--- config.mk ---
export PLATFORM = ihp-sg13g2
export DESIGN_NAME = ccsds_turbo_enc_src_arb
export DESIGN_NICKNAME = d
export VERILOG_FILES = /design/src/rtl/ccsds_turbo_enc_src_arb.sv
export SDC_FILE = /design/constraint.sdc
export NUM_CORES = 1
export LEC_CHECK = 0
export ABC_AREA = 1
export BUFFER_PORTS_ARGS = -buffer_cell sg13g2_buf_2
export CAP_MARGIN = 20
export CORE_MARGIN = 25
export CORE_UTILIZATION = 44
export DETAILED_ROUTE_END_ITERATION = 10
export HOLD_SLACK_MARGIN = 0.08
export PLACE_DENSITY = 0.77
export SETUP_SLACK_MARGIN = 0.15
export SYNTH_ARGS = -nofsm -noshare
export SYNTH_HDL_FRONTEND = slang
export SYNTH_SLANG_ARGS = --single-unit
--- constraint.sdc ---
create_clock -name iclk -period 1.47 [get_ports iclk]
set_clock_uncertainty 0.2 [all_clocks]
set_input_delay 0.294 -clock iclk [delete_from_list [all_inputs] [get_ports iclk]]
set_output_delay 0.294 -clock iclk [all_outputs]
set_load 0.1 [all_outputs]
--- src/rtl/ccsds_turbo_enc_src_arb.sv ---
//==============================================================================
// Module   : ccsds_turbo_enc_src_arb
// Purpose  : Round-robin frame-source arbiter feeding a CCSDS turbo encoder.
//            Define CCSDS_TURBO_ENC_ARB_LEN_CHECK_EN to add frame-length checking.
// Revision : 1.0 - initial release
//==============================================================================
`default_nettype none

module ccsds_turbo_enc_src_arb #(
    parameter int pTAG_W = 8,
    parameter int pREQ_N = 4
) (
    input  logic                          iclk,
    input  logic                          ireset,
    input  logic                          iclkena,
    input  logic [pREQ_N-1:0]             ireq,
    input  logic [2*pREQ_N-1:0]           ireq_code,
    input  logic [2*pREQ_N-1:0]           ireq_nidx,
    input  logic [pTAG_W*pREQ_N-1:0]      ireq_tag,
    input  logic [pREQ_N-1:0]             isop,
    input  logic [pREQ_N-1:0]             ieop,
    input  logic [pREQ_N-1:0]             ival,
    input  logic [pREQ_N-1:0]             idat,
    output logic [pREQ_N-1:0]             oack,
    input  logic                          ienc_rdy,
    output logic [1:0]                    ocode,
    output logic [1:0]                    onidx,
    output logic [pTAG_W-1:0]             otag,
    output logic [$clog2(pREQ_N)-1:0]     osrc,
    output logic                          osop,
    output logic                          oeop,
    output logic                          oval,
    output logic                          odat,
    output logic                          oerr,
    output logic [$clog2(pREQ_N)-1:0]     oerr_src
);

    localparam int SRC_W = $clog2(pREQ_N);
    localparam logic [pREQ_N-1:0] c_ONE_HOT0 = pREQ_N'(1);

`ifdef CCSDS_TURBO_ENC_ARB_LEN_CHECK_EN
    typedef enum logic [1:0] {IDLE = 2'd0, XFER = 2'd1, DRAIN = 2'd2} state_t;
`else
    typedef enum logic [1:0] {IDLE = 2'd0, XFER = 2'd1} state_t;
`endif

    state_t             state_q;
    logic [SRC_W-1:0]   rr_q;
    logic [SRC_W-1:0]   rr_d;
    logic [SRC_W-1:0]   win_d;
    logic               found_d;
    logic               first_q;
    logic               sel_val;
    logic               sel_dat;
    logic               sel_eop;
    logic               unused_isop;

    // Frames are delimited internally; the sources' sop markers carry no information.
    assign unused_isop = ^isop;

    assign sel_val = ival[osrc];
    assign sel_dat = idat[osrc];
    assign sel_eop = ieop[osrc];

    always_comb begin
        logic [SRC_W-1:0] cand;
        found_d = 1'b0;
        win_d   = '0;
        cand    = '0;
        for (int k = 0; k < pREQ_N; k++) begin
            cand = SRC_W'((int'(rr_q) + k) % pREQ_N);
            if (!found_d && ireq[cand]) begin
                found_d = 1'b1;
                win_d   = cand;
            end
        end
        rr_d = (win_d == SRC_W'(pREQ_N - 1)) ? '0 : win_d + 1'b1;
    end

`ifdef CCSDS_TURBO_ENC_ARB_LEN_CHECK_EN
    logic [13:0]        cnt_q;
    logic [13:0]        cnt_d;
    logic [13:0]        frame_len;
    logic               err_q;
    logic [SRC_W-1:0]   err_src_q;

    assign cnt_d    = cnt_q + 14'd1;
    assign oerr     = err_q;
    assign oerr_src = err_src_q;

    always_comb begin
        case (onidx)
            2'd0:    frame_len = 14'd1784;
            2'd1:    frame_len = 14'd3568;
            2'd2:    frame_len = 14'd7136;
            default: frame_len = 14'd8920;
        endcase
    end
`else
    assign oerr     = 1'b0;
    assign oerr_src = '0;
`endif

    always_ff @(posedge iclk or negedge ireset) begin
        if (!ireset) begin
            state_q <= IDLE;
            rr_q    <= '0;
            first_q <= 1'b0;
            oack    <= '0;
            osop    <= 1'b0;
            oeop    <= 1'b0;
            oval    <= 1'b0;
            odat    <= 1'b0;
            ocode   <= '0;
            onidx   <= '0;
            otag    <= '0;
            osrc    <= '0;
`ifdef CCSDS_TURBO_ENC_ARB_LEN_CHECK_EN
            cnt_q     <= '0;
            err_q     <= 1'b0;
            err_src_q <= '0;
`endif
        end else if (iclkena) begin
            osop <= 1'b0;
            oeop <= 1'b0;
            oval <= 1'b0;
            odat <= 1'b0;
`ifdef CCSDS_TURBO_ENC_ARB_LEN_CHECK_EN
            err_q <= 1'b0;
`endif
            case (state_q)
                IDLE: begin
                    // Holding off while oeop is high guarantees an idle gap between frames.
                    if (found_d && ienc_rdy && !oeop) begin
                        state_q <= XFER;
                        oack    <= c_ONE_HOT0 << win_d;
                        ocode   <= ireq_code[2*win_d +: 2];
                        onidx   <= ireq_nidx[2*win_d +: 2];
                        otag    <= ireq_tag[pTAG_W*win_d +: pTAG_W];
                        osrc    <= win_d;
                        rr_q    <= rr_d;
                        first_q <= 1'b1;
`ifdef CCSDS_TURBO_ENC_ARB_LEN_CHECK_EN
                        cnt_q   <= '0;
`endif
                    end
                end
                XFER: begin
                    oval <= sel_val;
                    odat <= sel_dat;
                    if (sel_val) begin
                        first_q <= 1'b0;
                        osop    <= first_q;
`ifdef CCSDS_TURBO_ENC_ARB_LEN_CHECK_EN
                        cnt_q   <= cnt_d;
                        if (sel_eop) begin
                            oeop    <= 1'b1;
                            oack    <= '0;
                            state_q <= IDLE;
                            if (cnt_d != frame_len) begin
                                err_q     <= 1'b1;
                                err_src_q <= osrc;
                            end
                        end else if (cnt_d == frame_len) begin
                            // Over-long frame: close it here and swallow the remainder.
                            oeop      <= 1'b1;
                            err_q     <= 1'b1;
                            err_src_q <= osrc;
                            state_q   <= DRAIN;
                        end
`else
                        if (sel_eop) begin
                            oeop    <= 1'b1;
                            oack    <= '0;
                            state_q <= IDLE;
                        end
`endif
                    end
                end
`ifdef CCSDS_TURBO_ENC_ARB_LEN_CHECK_EN
                DRAIN: begin
                    if (sel_val && sel_eop) begin
                        oack    <= '0;
                        state_q <= IDLE;
                    end
                end
`endif
                default: begin
                    oack    <= '0;
                    state_q <= IDLE;
                end
            endcase
        end
    end

endmodule

`default_nettype wire

=== Yosys cells after proc, flatten, opt, wreduce, memory -nomap -nowiden ===
Cells that the tools add are included.

* Reduce and logical (&&, ||, !) cells: 14
* Order comparisons: 5
* Shift-type cells: 4
* Eq/ne operators: 5
* Add/subtract/negate cells: 4
* Mux-type cells: 41

{| class="wikitable"
|+ Operator list
! cell !! count
|-
| $shiftx 32x6->8 || 1
|-
| $mux 1 || 20
|-
| $mux 2 || 8
|-
| $shiftx 8x4->2 || 2
|-
| $lt 2x3->1 const B || 5
|-
| $bmux 1 s2 || 7
|-
| $mux 4 || 3
|-
| $pmux 4 s2 || 1
|-
| $reduce_and 4->1 || 2
|-
| $ne 2x2->1 const B || 3
|-
| $logic_and 1x1->1 || 5
|-
| $add 2x1->2 const B || 2
|-
| $add 2x2->2 const B || 2
|-
| $logic_not 1->1 || 4
|-
| $pmux 2 s2 || 1
|-
| $shl 1x2->4 const A || 1
|-
| $reduce_and 3->1 || 1
|-
| $eq 2x1->1 const B || 1
|-
| $eq 2x2->1 const B || 1
|-
| $logic_not 2->1 || 1
|-
| $pmux 1 s2 || 1
|-
| $reduce_bool 2->1 || 1
|}

* Logic and storage cells: 85
* Input port bits: 72
* Output and inout bits: 25
* Bits in registers: 27

=== Longest topological paths before layout ===
Gate-level depths: netlist of run 1.

* Depth in word-level cells: 16
* Gate-level depth with buffers: 15
* Gate-level depth less buffers: 14

=== Worst setup path before layout of run 1 ===
No wires, ideal clock.

* Kind: flip-flop to flip-flop
* Start point: reg osrc[0]
* End point: reg oack[2]
* Data arrival time: 1.348 ns
* Setup slack: -0.199 ns
* Stages on the path, launching flop included: 8
* Period minus slack after synthesis: 1.669 ns
* Setup time: 0.121 ns
* Path buffers: 0
* Data required time: 1.149 ns
* Cell sequence: dfrbpq_1 -> inv_1 -> a21oi_1 -> o21ai_1 -> o21ai_1 -> nor2b_1 -> a21oi_1 -> a21o_1

* Word-level cells in the longest chain between the ends: 4
* Elaborated cells on any way between the ends: 7
* Classes of those cells: eq/ne (2); mux (4); reduce/logical (1)

{| class="wikitable"
|+ Ends and longest elaborated chain
! item !! RTL line !! text
|-
| from (decl) || 29 || <nowiki>output logic [$clog2(pREQ_N)-1:0] osrc,</nowiki>
|-
| from (signal assigned) || 140 || <nowiki>osrc <= win_d;</nowiki>
|-
| $bmux 1 s2, on equally long branches || 63, 61 ||
|-
| $mux 1, on equally long branches || 63, 61 ||
|-
| $ne 2x2->1 (no source line) || n/a ||
|-
| $reduce_and 4->1 (no source line) * || n/a ||
|-
| to (signal assigned) || 136 || <nowiki>oack <= c_ONE_HOT0 << win_d;</nowiki>
|-
| to (decl) || 24 || <nowiki>output logic [pREQ_N-1:0] oack,</nowiki>
|}

Every way passes the cells marked *; elsewhere a longest branch is shown, timed or not. The select of a mux whose other input is x is not followed.
A chain may end at the register's enable or synchronous reset.

=== Worst setup path after layout of run 1 ===
* Start point: reg rr_q[0]
* End point: reg otag[4]

* Word-level cells in the longest chain between the ends: 15
* Elaborated cells on any way between the ends: 29
* Classes of those cells: add/sub (3); shift (1); mux (16); reduce/logical (9)

{| class="wikitable"
|+ Ends and longest elaborated chain
! item !! RTL line !! text
|-
| from (decl) || 48 || <nowiki>logic [SRC_W-1:0] rr_q;</nowiki>
|-
| from (signal assigned) || 141 || <nowiki>rr_q <= rr_d;</nowiki>
|-
| parallel branches: the longest is 15 deep, another holds $add 2x1->2 || n/a ||
|-
| to (signal assigned) || 139 || <nowiki>otag <= ireq_tag[pTAG_W*win_d +: pTAG_W];</nowiki>
|-
| to (decl) || 28 || <nowiki>output logic [pTAG_W-1:0] otag,</nowiki>
|}

Parallel ways; which one is timed is not known. The select of a mux whose other input is x is not followed.

==> impl_metrics.ini, run 1 <==
[sta]
min_period_ns = 1.708
slew_headroom_pct = 90.88
timing.final.max_slew_violations = 0
final.setup.tns_ns = -3.043
max_freq_ghz = 0.5853
tightest_slew_ns = 0.2287
fanout_violations = 0
layout_worst_path_cycle_share_pct = 116.2
timing_hold_violations_final = 0
setup_repair_after_global_routing_missed_its_margin = yes
final_number_of_setup_violating_endpoints = 22
postLayoutSetupSlackWorst_ns = -0.2384

[routing]
wl_per_cell_um = 23.90
number_of_iterations_in_the_first_detailed_routing_pass = 4
drc = 0
drt_wl_total_um = 10330
detail_route.vias_per_cell = 5.169
detailroute.via_count = 2233
ant_nets = 0
detail_route.iter0.violations = 111

[synthesis]
synthesis.yosys.warnings = 1
ys_dominant_reg_cell = dfrbpq_1
synth-seq-area-share_pct = 38.17
count_of_cell_types_in_the_netlist = 26
post_synth_inst_count = 275
post_synth_instance_area_um2 = 3337
synth.ff_latch_count = 26
post_synth.cell_area_avg_um2 = 12.13

[power]
power.clock.fraction_pct = 4.6
vdd_drop_max_mv = 9.669
switching_share_pct = 47.19
combinationalPowerShare_pct = 70.7
p_per_area_nw_per_um2 = 1203
power.internal_mw = 3.341
power.leakage_nw = 167.0
post-layout-total-power_mw = 6.326
seq_power_share_pct = 24.7
power.net_switching_mw = 2.985

[grt]
grt_overflow = 0
globalRoutemetal3Util_pct = 11.84
grt_first_pass_wirelength_um = 15050
metal4_usage_pct = 0.07082
globalRouteTotalUtil_pct = 6.969
global_route_track_usage_on_metal2_pct = 16.45
top_usage_layer = Metal2
grt_start_max_net_pins = 9
first_global_vias = 2285
antenna_found_initial = 0

[finish]
post_route_cells_drive_above_1_share_pct = 47.22
nNetsFinal = 504
layout.area.seq_um2 = 1283
antenna_cells = 0
layout_common_cells = buf_2 (104), buf_1 (40), nand2_1 (37)
area_growth_pct = 57.59
layout.cells.most_common = buf_2
multi_input_comb_area_um2 = 2016
layout.filler_cells = 336

[die]
floorplan.die.width_um = 137.1
floorplan.io_pins = 97
tap_count = 0
coreArea_um2 = 7185
design.die.area_um2 = 18790
placementRows = 22
start_util_pct = 46.44
die_h_um = 137.1

[place]
post-dp-hpwl_um = 8066
place.port_buffers = 89
gp_congestion = 0.5907

[clocking]
cts-root-to-sink-buffers = 2
clk_pin_slew_worst_paths_ns = 0.05
cts_inserted_buffers = 5
ctsHoldBuffers = 0
cts_tree = built
cts.sinks = 26
htree_levels = 2
clk_root_buffer_cell = buf_4
clkLatencyLatePin_ns = 0.20

[outcome]
result_of_the_run = finished with violations
violations = negative setup slack

[critical_path]
critPathKind = reg -> reg
cp_data_required_time_ns = 1.34
cp.arrival_ns = 1.58
critPathCaptureType = flop
start_kind = flop
timing.critical_path.fanout_max = 7

[min_path]
class_of_the_tightest_hold_or_removal_check = reg -> reg

[job]
timing.max_cap.violations = 0
[logic make-up after synthesis]
group | count (synthesis) | synth area share [%]
simple gates | 171 | 41.98
other cells | 1 | 0.2175
flops | 26 | 38.17
xor+xnor | 2 | 0.8700
compound gates | 34 | 9.787
buf+inv | 40 | 8.429
mux | 1 | 0.5438
[synthesized netlist by cell type (3+ instances only)]
library cell   n  area (um2)
a21o_1         3       38.10
a21oi_1       15       136.1
buf_1          8       58.06
buf_2          3       27.22
dfrbpq_1      26        1274
inv_1         25       136.1
nand2_1       70       508.0
nand2b_1       7       63.50
nand3_1       34       308.4
nor2_1        23       166.9
nor2_2         4       43.55
nor2b_1       16       145.2
nor3_1        12       108.9
o21ai_1       14       127.0
[path summary, 6_finish.rpt]
path / depth (start not counted) / end / slack, ns / startpoint
min reg2reg: 2 / odat / 0.09 / odat
max in group asynchronous: 2 / state_q[0] / 0.62 / ireset
min in group asynchronous: 1 / onidx[0] / 0.14 / ireset
min: 2 / odat / 0.09 / odat
max reg2reg: 14 / otag[4] / -0.24 / rr_q[0]
max: 14 / otag[4] / -0.24 / rr_q[0]
[critical path, cell delays in order (launching register included)]
cell      delay, ns
dfrbpq_2       0.24
buf_8          0.10
nand2_2        0.05
nand2_2        0.06
nor2_2         0.05
buf_2          0.08
nor2_2         0.07
nor2_2         0.04
inv_1          0.04
nand2_2        0.11
buf_8          0.11
buf_2          0.08
nor3_1         0.17
nor3_2         0.09
nor2b_1        0.07
[per-stage QoR]
step / instance area, um2 / worst slack (ns) / hold WS [ns] / util [%] / cells
after floorplan: 3444 / 0.02606 / 0.08118 / - / 277
after global placement: 4670 / -0.1846 / 0.07611 / 65.00 / 408
after detailed placement: 4670 / -0.2285 / 0.08094 / 65.00 / 408
after CTS: 5080 / -0.1317 / 0.09564 / 70.71 / 432
after global routing: 5258 / -0.3158 / 0.1152 / 73.18 / 432
final: 5258 / -0.2384 / 0.09071 / 73.18 / 432
[area by class of cell]
| type | count | area share, % |
|---|---|---|
| tie | 3 | 0.4141 |
| clock buffer | 5 | 1.380 |
| inverter | 26 | 3.071 |
| sequential | 26 | 24.40 |
| clock inverter | 2 | 0.2070 |
| multi-input combinational | 208 | 38.34 |
| timing repair buffer | 162 | 32.19 |
[registers in the layout, summed over array words and instances (netlist names)]
register  cells
otag          8
osrc          2
ocode         2
rr_q          2
onidx         2
odat          1
osop          1
oeop          1
oack          4
first_q       1
oval          1
state_q       1
[routing by layer]
| metal | vias up | routed length, um |
|---|---|---|
| Metal1 | 1218 | - |
| Metal2 | 966 | 5221 |
| Metal3 | 47 | 4720 |
| Metal4 | 2 | 360 |
| Metal5 | - | 24 |
[power groups by stage]
| stage | logic [mW] | registers (mW) | clock network, mW |
|---|---|---|---|
| after floorplan | 1.64 | 2.49 | 0 |
| after global placement | 3.68 | 1.56 | 0 |
| after detailed placement | 3.74 | 1.57 | 0 |
| after CTS | 4.11 | 1.56 | 0.293 |
| after global routing | 4.79 | 1.59 | 0.314 |
| final | 4.47 | 1.56 | 0.289 |
[timing repair]
action / 4_1_cts / 5_1_grt
pin swaps: 11 / 18
setup buffers: 17 / 0
gates resized for setup: 34 / 40
setup endpoints to repair: 21 / 22
Power figures use the tool's default switching activity.
==> inputs of run 2 (changes only) <==
--- a/config.mk
+++ b/config.mk
@@ -13,6 +13,7 @@
 export DETAILED_ROUTE_END_ITERATION = 10
 export HOLD_SLACK_MARGIN = 0.08
 export PLACE_DENSITY = 0.77
+export RECOVER_POWER = 100
 export SETUP_SLACK_MARGIN = 0.15
 export SYNTH_ARGS = -nofsm -noshare
 export SYNTH_HDL_FRONTEND = slang
==> run 2 against run 1 <==
The run still ends with negative setup slack unresolved. Global-route usage unchanged. Register-to-register slack barely moved. Sequential power hardly changed. Utilization down 0.68 points. Largest cell class unchanged. Clock power barely moved. Final area fell by 0.93%. Maximum frequency fell by 0.28%. First-iteration DRC count up 19%. Highest routed layer is now Metal4. Combinational power decreased by 2%.
==> impl_metrics.ini, run 2 (synthesis results as in run 1) <==
[critical_path]
slowest_delay_ns = 0.23
slowest_stage = dfrbpq_2
top_delay_family_on_crit_path = simple AND/OR/NAND/NOR gates
crit_start = rr_q[0]
critPathCaptureType = flop
cp_data_required_time_ns = 1.34
path_common_cell = nand2_1
cp.arrival_ns = 1.58
timing.critical_path.fanout_max = 7
critPathKind = reg -> reg
start_kind = flop
worst_r2r_startpoint = rr_q[0]
worst-path-buf-inv = 4
crit_path_cell_trace = buf_8 -> nand2_1 -> nand2_1 -> nand2_1 -> nand2_2 -> nor2_2 -> nor2_2 -> inv_1 -> nand2_2 -> buf_8 -> buf_2 -> nor3_1 -> nor3_2 -> nor2b_1

[clocking]
clkLatencyLatePin_ns = 0.20
cts.sinks = 26
cts-root-to-sink-buffers = 2
ctsHoldBuffers = 0
cts_inserted_buffers = 5
clk_pin_slew_worst_paths_ns = 0.05
htree_levels = 2
cts_tree = built
clk_root_buffer_cell = buf_4

[sta]
max_freq_ghz = 0.5837
finalHoldWorstSlack_ns = 0.08877
final.setup.tns_ns = -3.089
min_period_ns = 1.713
fanout_violations = 0
final_number_of_setup_violating_endpoints = 22
postLayoutSetupSlackWorst_ns = -0.2432
timing_hold_violations_final = 0
layout_worst_path_cycle_share_pct = 116.5
tightest_slew_ns = 0.4414
slew_headroom_pct = 82.40
timing.final.max_slew_violations = 0
setup_repair_after_global_routing_missed_its_margin = yes

[finish]
non_filler_cell_area_final_um2 = 5209
antenna_cells = 0
area_growth_pct = 56.12
multi_input_comb_area_um2 = 2012
largest_registers = otag x8, oack x4
layout.area.seq_um2 = 1281
layout.filler_cells = 354
number_of_flip_flops_under_the_largest_register_name = 8
layout_common_cells = buf_2 (81), buf_1 (63), nand2_1 (37)
top_register = otag
nNetsFinal = 504
post_route_cells_drive_above_1_share_pct = 41.20
layout.cells.most_common = buf_2

[die]
design.die.area_um2 = 18790
coreArea_um2 = 7185
floorplan.io_pins = 97
start_util_pct = 46.44
die_h_um = 137.1
tap_count = 0
floorplan.die.width_um = 137.1
placementRows = 22

[place]
post-dp-hpwl_um = 8066
postPlaceCellArea_um2 = 4670
gp_congestion = 0.5907
dpl_worst_slack_ns = -0.2285
place.port_buffers = 89

[routing]
drc = 0
number_of_iterations_in_the_first_detailed_routing_pass = 4
detailroute.via_count = 2263
ant_nets = 0
detail_route.iter0.violations = 132
wl_per_cell_um = 23.84
drt_wl_total_um = 10300
detail_route.vias_per_cell = 5.238

[outcome]
violations = negative setup slack
result_of_the_run = finished with violations

[power]
vdd_drop_max_mv = 9.639
power.leakage_nw = 165.4
seq_power_share_pct = 24.9
power.internal_mw = 3.268
p_per_area_nw_per_um2 = 1199
power.clock.fraction_pct = 4.6
power.net_switching_mw = 2.979
combinationalPowerShare_pct = 70.5
switching_share_pct = 47.68
post-layout-total-power_mw = 6.247

[grt]
grt_start_max_net_pins = 9
grt_first_pass_wirelength_um = 15050
antenna_found_initial = 0
globalRoutemetal3Util_pct = 11.84
first_global_vias = 2285
globalRouteTotalUtil_pct = 6.969
metal4_usage_pct = 0.07082
global_route_track_usage_on_metal2_pct = 16.45
grt_overflow = 0
top_usage_layer = Metal2

[job]
timing.max_cap.violations = 0

[min_path]
class_of_the_tightest_hold_or_removal_check = reg -> reg
timing.hold.worst.start = odat
-- run 2: changes by cell type in the layout (fill, tap and decap cells not counted) --
cell      delta
inv_1        +1
nor2b_2      -1
dfrbpq_2     -1
dfrbpq_1     +1
inv_2        -1
buf_1       +23
buf_2       -23
nor2b_1      +1
-- run 2: layout make-up --
class	count	share of cell area, %
flip-flops and latches	26	24.59
inverters	26	3.065
clock inverters	2	0.2090
clock buffers	5	1.393
multi-input cells	208	38.63
repair buffers	162	31.70
tie cells	3	0.4180
-- run 2: through the flow --
| stage | util (%) | cells |
|---|---|---|
| after floorplan | - | 277 |
| after global placement | 65.00 | 408 |
| after detailed placement | 65.00 | 408 |
| after CTS | 70.71 | 432 |
| after global routing | 72.50 | 432 |
| final | 72.50 | 432 |
-- run 2: repair_timing --
item / CTS / global route
endpoints found under the setup margin: 21 / 22
resized for setup: 34 / 40
pin swaps: 11 / 18
setup buffers: 17 / 0
-- run 2: worst paths after layout --
path,endpoint,slack (ns),cells after the start
setup reg to reg,otag[4],-0.24,14
hold reg to reg,odat,0.09,2
max in group asynchronous,state_q[0],0.54,2
setup / recovery,otag[4],-0.24,14
min in group asynchronous,onidx[0],0.24,1
hold / removal,odat,0.09,2
-- run 2: power by group through the flow --
stage	registers, mW	clock network [mW]	logic (mW)
2_1_floorplan	2.49	0	1.64
3_3_place_gp	1.56	0	3.68
3_5_place_dp	1.57	0	3.74
4_1_cts	1.56	0.293	4.11
5_1_grt	1.59	0.314	4.72
6_report	1.55	0.289	4.40
-- run 2: worst reg2reg max path, stage by stage, from the launching register on --
cell,delay [ns]
dfrbpq_2,0.23
buf_8,0.10
nand2_1,0.03
nand2_1,0.09
nand2_1,0.06
nand2_2,0.07
nor2_2,0.07
nor2_2,0.05
inv_1,0.04
nand2_2,0.11
buf_8,0.11
buf_2,0.08
nor3_1,0.17
nor3_2,0.09
nor2b_1,0.08
-- run 2: layer usage --
layer	routed length, um	share of wire [%]
Metal5	0	0
Metal4	267	2.6
Metal3	4728	46
Metal2	5303	51
==> inputs of run 3 (changes only) <==
--- a/config.mk
+++ b/config.mk
@@ -8,11 +8,15 @@
 export ABC_AREA = 1
 export BUFFER_PORTS_ARGS = -buffer_cell sg13g2_buf_2
 export CAP_MARGIN = 20
+export CELL_PAD_IN_SITES_DETAIL_PLACEMENT = 0
+export CELL_PAD_IN_SITES_GLOBAL_PLACEMENT = 1
+export CORE_ASPECT_RATIO = 0.5
 export CORE_MARGIN = 25
-export CORE_UTILIZATION = 44
+export CORE_UTILIZATION = 31
+export CTS_CLUSTER_DIAMETER = 60
 export DETAILED_ROUTE_END_ITERATION = 10
 export HOLD_SLACK_MARGIN = 0.08
-export PLACE_DENSITY = 0.77
+export PLACE_DENSITY = 0.76
 export RECOVER_POWER = 100
 export SETUP_SLACK_MARGIN = 0.15
 export SYNTH_ARGS = -nofsm -noshare
==> run 3 against run 2 <==
The run still ends with negative setup slack unresolved. Final area is 0.35% lower. Sequential power hardly changed. Die area rose by 29%. Cell count down 0.69%. Non-clock buffer count shrank 4. Via count shrank 3.9%. Sequential share of layout area rose by 0.086 points. Clock power grew 52%. First-iteration DRC count fell by 33%. Hold slack improved by 0.0012 ns. Critical endpoint is now osrc[0]. Utilization decreased by 23 points. Global-route usage decreased by 1.5 points.
==> impl_metrics.ini, run 3 (synthesis results as in run 1) <==
[outcome]
result_of_the_run = finished with violations
violations = negative setup slack

[finish]
layout.cells.non_filler = 429
layout.filler_cells = 654
layout.cells.most_common = buf_2
largest_registers = otag x8, oack x4
area_growth_pct = 55.57
top_register = otag
number_of_flip_flops_under_the_largest_register_name = 8
nNetsFinal = 500
antenna_cells = 0
layout_common_cells = buf_2 (84), buf_1 (55), nand2_2 (37)
post_route_cells_drive_above_1_share_pct = 43.12

[routing]
detailroute.via_count = 2175
drt_wl_total_um = 10200
ant_nets = 0
detail_route.vias_per_cell = 5.070
detail_route.iter0.violations = 88
drc = 0
number_of_iterations_in_the_first_detailed_routing_pass = 4
wl_per_cell_um = 23.77

[sta]
final_number_of_setup_violating_endpoints = 20
timing_hold_violations_final = 0
timing.final.max_slew_violations = 0
layout_worst_path_cycle_share_pct = 110.6
postLayoutSetupSlackWorst_ns = -0.1556
min_period_ns = 1.626
final.setup.tns_ns = -2.261
fanout_violations = 0
max_freq_ghz = 0.6152
slew_headroom_pct = 81.97
tightest_slew_ns = 0.4522
setup_repair_after_global_routing_missed_its_margin = yes

[critical_path]
crit_path_cell_trace = xor2_1 -> buf_1 -> nand2_2 -> nand2_2 -> nand2_2 -> nand3_1 -> nand2_2 -> buf_1 -> buf_1 -> buf_1 -> nor2_1 -> a21o_1
top_delay_family_on_crit_path = simple AND/OR/NAND/NOR gates
slowest_stage = dfrbpq_2
worstSetupPathDepth = 12
worst-path-buf-inv = 4
timing.rr.end = osrc[0]
timing.critical_path.fanout_max = 6
crit_start = rr_q[0]
setup.worst_path.end = osrc[0]
cp_data_required_time_ns = 1.30
critPathCaptureType = flop
worst_r2r_startpoint = rr_q[0]
critPathKind = reg -> reg
cp.arrival_ns = 1.45
worst-r2r-cell-count = 12
slowest_delay_ns = 0.24
start_kind = flop
setup.reg_to_reg.worst_slack_ns = -0.16

[grt]
first_global_vias = 2327
grt_first_pass_wirelength_um = 15450
antenna_found_initial = 0
grt_start_max_net_pins = 9
grt_overflow = 0
globalRouteTotalUtil_pct = 5.518

[job]
timing.max_cap.violations = 0

[clocking]
clk_root_buffer_cell = buf_8
cts.sinks = 26
htree_levels = 2
cts_tree = built
cts-root-to-sink-buffers = 2
ctsHoldBuffers = 0
cts_inserted_buffers = 5
clkLatencyLatePin_ns = 0.15
clk_pin_slew_worst_paths_ns = 0.03

[power]
power.leakage_nw = 364.2
post-layout-total-power_mw = 6.580
vdd_drop_max_mv = 32.85
p_per_area_nw_per_um2 = 1268

[die]
floorplan.die.width_um = 196.7
die_h_um = 123.4
placementRows = 19
tap_count = 0
start_util_pct = 31.84
floorplan.io_pins = 97
design.die.area_um2 = 24270
coreArea_um2 = 10480

[place]
post-dp-hpwl_um = 8218
place.port_buffers = 89
gp_congestion = 0.5736
dpl_worst_slack_ns = -0.2320
number_of_placed_instances_taps_included = 401

[min_path]
timing.hold.worst.start = osop
class_of_the_tightest_hold_or_removal_check = reg -> reg
-- run 3: cell types whose count changed in the layout (fill, tap and decap cells not counted), moves of 2 or more --
cell	previous run	this run
nand2_2	35	37
nor2_1	12	14
buf_2	81	84
nand2_1	37	35
buf_8	15	20
inv_2	4	6
buf_16	2	0
nor2_2	15	13
buf_1	63	55
-- run 3: cell type report --
| cell class | instances | area, um2 | area share [%] |
|---|---|---|---|
| inverter | 26 | 157.9 | 3.041 |
| multi-input combinational | 208 | 2014 | 38.80 |
| clock buffer | 6 | 125.2 | 2.412 |
| sequential | 26 | 1281 | 24.68 |
| tie | 3 | 21.77 | 0.4194 |
| timing repair buffer | 158 | 1580 | 30.44 |
| clock inverter | 2 | 10.89 | 0.2097 |
-- run 3: stage by stage --
step / instance area (um2) / util (%) / hold WS [ns]
floorplan: 3444 / - / 0.08118
global placement: 4585 / 43.75 / 0.08046
detailed placement: 4585 / 43.75 / 0.08263
CTS: 5046 / 48.15 / 0.09133
global route: 5191 / 49.53 / 0.1018
finish: 5191 / 49.53 / 0.08993
-- run 3: timing repair --
item | in CTS | in global routing
pin swaps | 21 | 24
setup endpoints to repair | 22 | 23
resized for setup | 48 | 29
setup buffers | 15 | 5
-- run 3: worst min path at each step --
stage	end	slack (ns)	cells after the start
finish	osop	0.09	2
global route	osop	0.10	2
CTS	osop	0.09	2
detailed placement	osop	0.08	2
global placement	osop	0.08	2
floorplan	osop	0.08	2
-- run 3: tightest hold or removal path, delay by kind of cell (launching register included) --
family / cells / cell delay, ns
compound gates: 1 / 0.04
flops: 1 / 0.18
simple gates: 1 / 0.04
-- run 3: metal layers --
| layer | global-route usage, % | vias up | wire length (um) |
|---|---|---|---|
| Metal5 | 0 | - | 0 |
| Metal4 | 0 | 0 | 180 |
| Metal3 | 8.385 | 28 | 4125 |
| Metal2 | 14.36 | 939 | 5893 |
| Metal1 | - | 1208 | - |
-- run 3: power by group --
group / internal [mW] / switching [mW] / total (mW)
Sequential: 1.43 / 0.140 / 1.57
Combinational: 1.86 / 2.71 / 4.57
Clock: 0.263 / 0.176 / 0.439
Total: 3.56 / 3.02 / 6.58
